<file path="src/rtl/cond_exec_ctrl.sv">
// ---------------------------------------------------------------------------
// cond_exec_ctrl
//
// Execute-stage condition controller. Holds the architectural NZCV flags,
// evaluates each instruction's condition field against them, gates register
// and memory writes of failed or wrong-path instructions, and runs a short
// flush sequencer after a taken branch to kill younger instructions.
//
// Ports:
//   clk           pipeline clock, rising edge
//   rst           asynchronous active-high reset
//   stall         pipeline freeze; holds all state, suppresses side effects
//   ex_valid      a real instruction occupies execute
//   ex_cond       condition field [31:28]
//   ex_setflags   S bit; write NZCV on pass
//   ex_is_branch  instruction is B/BL
//   ex_reg_write  decoder register-write request
//   ex_mem_write  decoder memory-write request
//   alu_nzcv      ALU result flags {N,Z,C,V}
//   nzcv_q        architectural flags {N,Z,C,V}
//   cond_pass     raw condition result (combinational)
//   reg_write_o   gated register write
//   mem_write_o   gated memory write
//   branch_taken  taken-branch pulse to PC select (combinational)
//   flush_if      kill IF/ID contents (registered)
//   flush_id      kill ID/EX contents (registered)
//   flush_busy    sequencer is in FLUSH
// ---------------------------------------------------------------------------
module cond_exec_ctrl #(
    parameter int FLUSH_CYCLES = 2,
    parameter int NV_EXECUTES  = 1
) (
    input  logic       clk,
    input  logic       rst,
    input  logic       stall,
    input  logic       ex_valid,
    input  logic [3:0] ex_cond,
    input  logic       ex_setflags,
    input  logic       ex_is_branch,
    input  logic       ex_reg_write,
    input  logic       ex_mem_write,
    input  logic [3:0] alu_nzcv,
    output logic [3:0] nzcv_q,
    output logic       cond_pass,
    output logic       reg_write_o,
    output logic       mem_write_o,
    output logic       branch_taken,
    output logic       flush_if,
    output logic       flush_id,
    output logic       flush_busy
);

    typedef enum logic {
        IDLE  = 1'b0,
        FLUSH = 1'b1
    } state_t;

    localparam logic [2:0] CNT_INIT = 3'(FLUSH_CYCLES - 1);
    localparam logic       NV_PASS  = (NV_EXECUTES != 0);

    state_t     state_q, state_d;
    logic [2:0] cnt_q, cnt_d;
    logic       squash;
    logic       commit;

    // Condition table over {N,Z,C,V}.
    function automatic logic eval_cond(input logic [3:0] cond, input logic [3:0] f);
        logic n, z, c, v;
        n = f[3];
        z = f[2];
        c = f[1];
        v = f[0];
        case (cond)
            4'd0:    eval_cond = z;
            4'd1:    eval_cond = !z;
            4'd2:    eval_cond = c;
            4'd3:    eval_cond = !c;
            4'd4:    eval_cond = n;
            4'd5:    eval_cond = !n;
            4'd6:    eval_cond = v;
            4'd7:    eval_cond = !v;
            4'd8:    eval_cond = c & !z;
            4'd9:    eval_cond = !c | z;
            4'd10:   eval_cond = (n == v);
            4'd11:   eval_cond = (n != v);
            4'd12:   eval_cond = !z & (n == v);
            4'd13:   eval_cond = z | (n != v);
            4'd14:   eval_cond = 1'b1;
            default: eval_cond = NV_PASS;
        endcase
    endfunction

    assign cond_pass    = eval_cond(ex_cond, nzcv_q);
    // Anything in execute while the flush runs is on the wrong path.
    assign squash       = (state_q == FLUSH);
    assign commit       = ex_valid & cond_pass & !squash & !stall;
    assign reg_write_o  = commit & ex_reg_write;
    assign mem_write_o  = commit & ex_mem_write;
    assign branch_taken = commit & ex_is_branch;

    assign flush_if   = (state_q == FLUSH);
    assign flush_id   = (state_q == FLUSH);
    assign flush_busy = (state_q == FLUSH);

    always_ff @(posedge clk or posedge rst) begin
        if (rst) begin
            nzcv_q <= 4'b0000;
        end else if (commit && ex_setflags) begin
            nzcv_q <= alu_nzcv;
        end
    end

    always_ff @(posedge clk or posedge rst) begin
        if (rst) begin
            state_q <= IDLE;
            cnt_q   <= 3'd0;
        end else begin
            state_q <= state_d;
            cnt_q   <= cnt_d;
        end
    end

    always_comb begin
        state_d = state_q;
        cnt_d   = cnt_q;
        if (!stall) begin
            case (state_q)
                IDLE: begin
                    if (branch_taken) begin
                        state_d = FLUSH;
                        cnt_d   = CNT_INIT;
                    end
                end
                FLUSH: begin
                    if (cnt_q == 3'd0) begin
                        state_d = IDLE;
                    end else begin
                        cnt_d = cnt_q - 3'd1;
                    end
                end
                default: begin
                    state_d = IDLE;
                    cnt_d   = 3'd0;
                end
            endcase
        end
    end

endmodule

</file>
<file path="config.mk">
export PLATFORM = ihp-sg13g2
export DESIGN_NAME = cond_exec_ctrl
export DESIGN_NICKNAME = d
export VERILOG_FILES = /design/src/rtl/cond_exec_ctrl.sv
export SDC_FILE = /design/constraint.sdc
export NUM_CORES = 1
export LEC_CHECK = 0
export BUFFER_PORTS_ARGS = -buffer_cell sg13g2_buf_2
export CORE_AREA = 17 17 80 83
export CTS_CLUSTER_SIZE = 5
export DETAILED_ROUTE_END_ITERATION = 12
export DIE_AREA = 0 0 97 100
export GPL_TIMING_DRIVEN = 0
export PLACE_DENSITY = 0.45
export SLEW_MARGIN = 10
export SYNTH_ARGS = -nofsm -noshare
export SYNTH_HDL_FRONTEND = slang
export SYNTH_SLANG_ARGS = --single-unit
</file>
<file path="constraint.sdc">
create_clock -name clk -period 1.55 [get_ports clk]
set_input_delay 0.0775 -clock clk [delete_from_list [all_inputs] [get_ports clk]]
set_output_delay 0.0775 -clock clk [all_outputs]
set_load 0.01 [all_outputs]
</file>
# Yosys cells after proc, flatten, opt, wreduce, memory -nomap -nowiden
# Index checks and enable logic that the tools add are counted.
# op_classes
addsub	1
n_eq_ne	17
n_mux	7
bitwise	12
reduce_logical	10
# op_table
cell	count
$eq A4 B4 Y1 const B	6
$eq A4 B3 Y1 const B	4
$pmux W1 S14	1
$and A1 B1 Y1	8
$eq A4 B2 Y1 const B	2
$logic_not A1 Y1	6
$mux W3	2
$pmux W3 S2	1
$eq A4 B1 Y1 const B	1
$logic_not A4 Y1	1
$ne A2 B2 Y1 const B	2
$logic_not A3 Y1	1
$reduce_and A3 Y1	1
$sub A3 B1 Y3 const B	1
$mux W1	2
$not A1 Y1	2
$or A1 B1 Y1	2
$pmux W1 S2	1
$eq A1 B1 Y1	1
$logic_and A1 B1 Y1	1
$ne A1 B1 Y1	1
# word_totals
regBits	8
output_inout_bits	11
wordCells	50

# Logic depth before layout (Yosys ltp)
# Gate-level depths: netlist of run 1.
# logic_depth
depth_word	9
mapped_depth	6

# Worst setup path after synthesis of run 1
# No wires, ideal clock.
# synth_timing
kind	reg-to-reg
startpoint	register nzcv_q[3]
endpoint	register nzcv_q[3]
arrival_ns	1.047
required_ns	1.428
setup_slack_ns	0.381
stages_incl_launch_ff	7
path_buffers	0
cell_sequence	dfrbpq_1 -> xnor2_1 -> nand2b_1 -> a21oi_1 -> mux2_1 -> a21oi_2 -> mux2_1
# synth_between
elab_chain_cells	7
elab_cells_between_ends	10
classes_between	eq/ne: 2; mux: 1; bitwise: 5; reduce/logical: 2
# synth_lines
element	line_no	source
from (decl)	43	output logic [3:0] nzcv_q,
from (signal assigned)	109	nzcv_q <= alu_nzcv;
$ne A1 B1 Y1 or $eq A1 B1 Y1 (tied branches)	--	
$or A1 B1 Y1 or $and A1 B1 Y1 (tied branches)	87, 86	
$pmux W1 S14 *	73	case (cond)
$and A1 B1 Y1 * (3 in series)	96	assign commit = ex_valid & cond_pass & !squash & !stall;
$logic_and A1 B1 Y1 *	108	end else if (commit && ex_setflags) begin
# Every way passes the cells marked *; elsewhere a longest branch is shown, timed or not.
# A chain may end at the register's enable or synchronous reset.

# Worst setup path after layout of run 1
# layout_timing
startpoint	register nzcv_q[3]
endpoint	output mem_write_o
# layout_between
elab_chain_cells	7
elab_cells_between_ends	10
classes_between	eq/ne: 2; mux: 1; bitwise: 6; reduce/logical: 1
# layout_lines
element	line_no	source
$ne A1 B1 Y1 or $eq A1 B1 Y1 (tied branches)	--	
$or A1 B1 Y1 or $and A1 B1 Y1 (tied branches)	87, 86	
$pmux W1 S14 *	73	
$and A1 B1 Y1 * (3 in series)	96	
$and A1 B1 Y1 *	98	assign mem_write_o = commit & ex_mem_write;
to (decl)	46	output logic mem_write_o,
# Marked as above.

==> metrics.md, run 1 <==
| Metric | Value |
|---|---|
| Setup Buffers After CTS | 0 |
| Hold Crit Class | input pin to flip-flop |
| GP Congestion | between 0.4 and 0.5 |
| DR vias/cell | about 5.2 |
| Die extent in x | between 90 and 100 um |
| CP max FO | 5 |
| Syn nets | 83 |
| Seq cells post-synth | 8 |
| Post-route DRC | 0 |
| Top cell type's share of synthesized area | 0.382 |
| Hold Buf Count CTS | 0 |
| RSZ-0062 raised after global routing | false |
| CP required | roughly 1500 ps |
| Max rail drop VDD | 0.0102 V |
| Final nets | 115 |
| Final Skew | around 0.076 ps |
| First-pass GRT wire length | between 3 and 4 mm |
| Finish-stage setup viols | 0 |
| Die height | roughly 100 um |
| Num ports | 27 |
| Wire length on Metal3 | 917 um |
| Design Power | between 0.0008 and 0.0009 W |
| Placed cell area | between 1000 and 1500 sq um |
| Syn. warnings | 1 |
| GRT Util Overall | 0.0322 |
| Die ar. | 9700 sq um |
| Resize count post-CTS | 0 |
| Slew HR | 0.914 |
| WL Metal2 | 1.13 mm |
| Unique masters post-synth | 24 |
| Worst-margin pin slew | around 210 ps |
| CTS tree | done |
| Via count | ~500 |
| Number of CTS-inserted buffers | 3 |
| Max Buffers Root-to-Sink | 2 |
| Final Hold Vio Count | 0 |
| Max-fanout violation count | 0 |
| Initial DRC count | 43 |
| Post-Syn Area | 1030 sq um |
| Tapcell Cnt | 0 |
| Critical path class | flip-flop to output port |
| Final Cell Area | roughly 1300 sq um |
| Register area share after synthesis | 0.382 |
| Final setup TNS | 0 ps |
| Routed WL per cell | 21.1 um |
| Worst Hold Path Cells | 2 |
| Post-synth top flop | dfrbpq_1 |
| Top cells by area, synth | dfrbpq_1, mux2_1, nand2_1 |
| Core box area | 3770 sq um |
| Leak | 158 nW |
| Top layer in use | Metal3 |
| Initial Util | 0.272 |
| Clock root buffer | buf_2 |
| Worst EP arrival | roughly 1200 ps |
| Final wirelength | just over 2 mm |
| Placement Rows | 16 |
| Worst r2r path cells | 6 |
| CP startpoint kind | flip-flop |
| Avg Inst Size Synth | between 15 and 20 sq um |
| Area grow syn2layout | 26.4% |
| Clk sinks | 8 |
| Reg-to-reg slack, setup | roughly 270 ps |
| Gr ovfl total | 0 |
| Syn Inst Count | between 60 and 70 |
| Hold Slack | about 120 ps |
| Post-synth top area cell | dfrbpq_1 |
| I/O Buffers | 26 |
| Clock Latency Late Sink | 140 ps |
| Outcome | complete, no violations |
| Max Cap Viol | 0 |
| Fin util | 0.343 |
| Final ANT Viol Nets | 0 |
| Routed wl Metal4 | 0 um |
| Largest net degree at the start of global routing | 9 |
| Fin crit share | 0.848 |
| Hpwl dp | around 1.8 mm |
| Worst-path clk slew | 40 ps |
| Vias in the first global route | slightly below 600 |
| Fmax | about 760 MHz |
| First-pass DRT Iterations | 2 |
| H-tree Lvls | 1 |
| Share of layout cells above drive strength 1 | 0.320 |
| Count leader, synth | nand2_1 |
| Antenna violations before repair | 0 |
| Antenna cells | 0 |
| Final Max Tran Viols | 0 |
| CP endpoint kind | output port |
| Commonest cells post-synth | nand2_1, dfrbpq_1, mux2_1 |
| Post-route minimum period | around 1300 ps |
| Pwr dens | 673 nW/um^2 |
[where the power goes]
group | total (W) | internal, W | switching, W
Combinational | 0.000343 | 0.000191 | 0.000151
Clock | 0.0000765 | 0.0000381 | 0.0000382
Sequential | 0.000453 | 0.000394 | 0.0000590
Total | 0.000872 | 0.000623 | 0.000248
[worst paths after layout]
check	end	from
max in group asynchronous	nzcv_q[0]	rst
worst min register to register	cnt_q[2]	cnt_q[2]
worst max register to register	cnt_q[0]	nzcv_q[0]
min in group asynchronous	cnt_q[0]	rst
worst max-delay path	mem_write_o	nzcv_q[3]
worst min-delay path	nzcv_q[2]	alu_nzcv[2]
[per-layer routing]
metal   track usage  vias to the layer above
Metal1            -                      301
Metal2       0.0852                      200
Metal3       0.0490                        0
Metal4            0                        0
Metal5            0                        -
[critical path, cell delays in order, from the launching register on]
cell	delay, ps
dfrbpq_1	250
xnor2_1	120
nand2b_1	60
a21oi_1	140
mux2_1	230
nand2_1	80
and3_1	130
buf_2	80
[cell families (layout without fill, tap and decap cells)]
kind of cell | count (synthesis) | count (layout) | synth area share
flip-flops | 8 | 8 | 0.382
AND/OR/NAND/NOR | 28 | 28 | 0.257
XOR/XNOR | 5 | 5 | 0.0708
AO/OA/AOI/OAI | 12 | 12 | 0.126
multiplexers | 7 | 7 | 0.124
buffers and inverters | 7 | 37 | 0.0407
[flip-flops by register name (all words and copies together) (netlist names)]
name        count
cnt_q           3
flush_busy      1
nzcv_q          4
[layout by cell type (no fill, tap or decap)]
master     n
nor3_1     2
nand2b_1   2
a221oi_1   1
o21ai_1    3
and3_1     2
a21oi_1    4
or3_1      2
a21o_1     2
or3_2      1
a22oi_1    1
nand3b_1   1
nand2_1    9
xor2_1     1
inv_1      5
a21oi_2    1
buf_2     29
nor2_1     2
nand3_1    2
buf_1      3
nor4_1     1
mux2_1     7
nand4_1    2
and2_1     2
dfrbpq_1   8
xnor2_1    4
[area by class of cell]
cell class              count  area (sq um)
plain buffers               2          14.5
clock buffers               3          27.2
fillers                   263          2480
inverters                   5          27.2
multi-input cells          52           591
flip-flops and latches      8           392
repair buffers             27           243
[metrics by stage]
step                      std cells  setup WS [ps]
final                            97            235
after CTS                        97            206
after global routing             97            105
after floorplan                  67            381
after global placement           93            270
after detailed placement         94            282
(Power assumes the default switching activity.)
==> run 2, diff against run 1 <==
==> constraint.sdc (replaced) <==
create_clock -name clk -period 1.3 [get_ports clk]
set_input_delay 0.065 -clock clk [delete_from_list [all_inputs] [get_ports clk]]
set_output_delay 0.065 -clock clk [all_outputs]
set_load 0.01 [all_outputs]
==> metrics.md, run 2 (same netlist as run 1, synthesis figures left out) <==
| Metric | Value |
|---|---|
| Post-route DRC | 0 (unchanged) |
| Clock root buffer | buf_2 (unchanged) |
| First-pass GRT wire length | 3.39 mm (was 3.36 mm) |
| Biggest register | nzcv_q (unchanged) |
| Die extent in x | 97 um (unchanged) |
| Initial DRC count | 39 (was 43) |
| Gr ovfl total | 0 (unchanged) |
| Max rail drop VDD | 0.00647 V (was 0.0102 V) |
| Placed cell count | 94 (unchanged) |
| Critical path class | flip-flop to flip-flop (was flip-flop to output port) |
| WL Metal2 | 1.25 mm (was 1.13 mm) |
| Hold Crit Class | input pin to flip-flop (unchanged) |
| Final setup TNS | 0 ps (unchanged) |
| Fin crit share | 0.966 |
| Final non-filler cell total | 103 (was 97) |
| Largest register FFs | 4 (unchanged) |
| Pwr dens | 806 nW/um^2 (was 673 nW/um^2) |
| Final wirelength | 2.20 mm (was 2.04 mm) |
| Fmax | about 800 MHz |
| Antenna violations before repair | 0 (unchanged) |
| RR Startpoint | nzcv_q[2] (was nzcv_q[0]) |
| Hold Path Sink | nzcv_q[2] (unchanged) |
| Hold Buf Count CTS | 0 (unchanged) |
| Num ports | 27 (unchanged) |
| First-pass DRT Iterations | 4 (was 2) |
| Die height | 100 um (unchanged) |
| Via count | 524 (was 501) |
| Antenna cells | 0 (unchanged) |
| H-tree Lvls | 1 (unchanged) |
| Hold Startpoint | alu_nzcv[2] (unchanged) |
| Max Buffers Root-to-Sink | 2 (unchanged) |
| Finish-stage setup viols | 0 (unchanged) |
| Worst EP arrival | 1290 ps (was 1240 ps) |
| Routed WL per cell | 21.4 um (was 21.1 um) |
| I/O Buffers | 26 (unchanged) |
| Final nets | 121 (was 115) |
| Share of layout cells above drive strength 1 | 0.388 (was 0.320) |
| Die ar. | 9700 sq um (unchanged) |
| Clock Latency Late Sink | 140 ps (about the same) |
| Final ANT Viol Nets | 0 (unchanged) |
| Slew HR | 0.917 (was 0.914) |
| Vias in the first global route | 580 (was 578) |
| Worst-margin pin slew | 208 ps (was 215 ps) |
| Most frequent cells in the layout | buf_2, nand2_1, buf_1 (was buf_2, nand2_1, dfrbpq_1) |
| Worst Hold Path Cells | 2 (unchanged) |
| Largest net degree at the start of global routing | 9 (unchanged) |
| Wire length on Metal3 | 951 um (was 917 um) |
| CP max FO | 4 (was 5) |
| Tapcell Cnt | 0 (unchanged) |
| Reg-to-reg slack, setup | 40 ps (was 270 ps) |
| Worst-path clk slew | 40 ps (about the same) |
| Number of CTS-inserted buffers | 3 (unchanged) |
| Area grow syn2layout | 33.1% (was 26.4%) |
| Initial Util | 0.272 (unchanged) |
| Hpwl dp | 1.77 mm (unchanged) |
| Final Hold Vio Count | 0 (unchanged) |
| GP Congestion | 0.480 (unchanged) |
| CTS tree | done (unchanged) |
| Final Skew | 0.807 ps (was 0.0760 ps) |
| Outcome | complete, no violations (unchanged) |
| Max-fanout violation count | 0 (unchanged) |
| DR vias/cell | 5.09 (was 5.16) |
| CP startpoint kind | flip-flop (unchanged) |
| Final Max Tran Viols | 0 (unchanged) |
| Max Cap Viol | 0 (unchanged) |
| Commonest non-fill, non-tap cell in the layout | buf_2 (unchanged) |
| CP endpoint kind | flip-flop (was output port) |
| CP required | 1330 ps (was 1470 ps) |
| Routed wl Metal4 | 0 um (unchanged) |
| GRT Util Overall | 0.0324 (was 0.0322) |
| Clk sinks | 8 (unchanged) |
| Worst R2R End | cnt_q[0] (unchanged) |
| Hold Slack | 109 ps (was 118 ps) |
| Worst r2r path cells | 8 (was 6) |
| Placement Rows | 16 (unchanged) |
| Leak | 153 nW (was 158 nW) |
| Post-route minimum period | 1260 ps |
| Core box area | 3770 sq um (unchanged) |
## run 2: area by class of cell
cell class | instances | area (sq um)
Buffer | 2 | 14.5
Clock buffer | 3 | 27.2
Fill cell | 269 | 2410
Inverter | 5 | 27.2
Multi-Input combinational cell | 52 | 608
Sequential cell | 8 | 399
Timing Repair Buffer | 33 | 288
## run 2: stage by stage
step,power [W],instance area [sq um],setup slack [ps],utilization
after floorplan,0.000804,1030,131,-
after global placement,0.000958,1260,19.6,0.334
after detailed placement,0.000964,1270,32.3,0.336
after CTS,0.00106,1310,3.52,0.346
after global routing,0.00118,1360,-64.4,0.362
final,0.00110,1360,44.8,0.362
## run 2: layer usage
metal   vias up  part of all wire  global-route usage
Metal2      212              0.57              0.0852
Metal1      312                 -                   -
Metal5        -                 0                   0
Metal3        0              0.43              0.0498
Metal4        0                 0                   0
## run 2: report_power, final
part / switching (W) / internal [W] / total [W]
combinational: 0.000202 / 0.000257 / 0.000459
clock: 0.0000450 / 0.0000454 / 0.0000905
sequential: 0.0000686 / 0.000481 / 0.000550
total: 0.000316 / 0.000784 / 0.00110
## run 2: what timing repair did
action,CTS,global route
pin swaps,0,4
endpoints found under the setup margin,2,12
setup buffers,1,5
hold endpoints to repair,0,0
gates resized for setup,2,6
## run 2: how the worst max path moves through the flow
stage / startpoint / endpoint / slack (ps) / cells past startpoint
finish: nzcv_q[2] / cnt_q[0] / 40 / 8
global route: nzcv_q[2] / cnt_q[0] / -60 / 8
CTS: nzcv_q[0] / mem_write_o / 4 / 7
detailed placement: nzcv_q[0] / cnt_q[0] / 30 / 6
global placement: nzcv_q[0] / cnt_q[0] / 20 / 6
floorplan: nzcv_q[3] / nzcv_q[3] / 130 / 6
## run 2: critical path: stages, from the launching register on
cell and delay, ps:
dfrbpq_2 200, mux2_1 120, xnor2_1 100, a221oi_1 200, buf_1 110, nand3b_1 70, nand4_1 90, buf_2 110
mux2_1 130
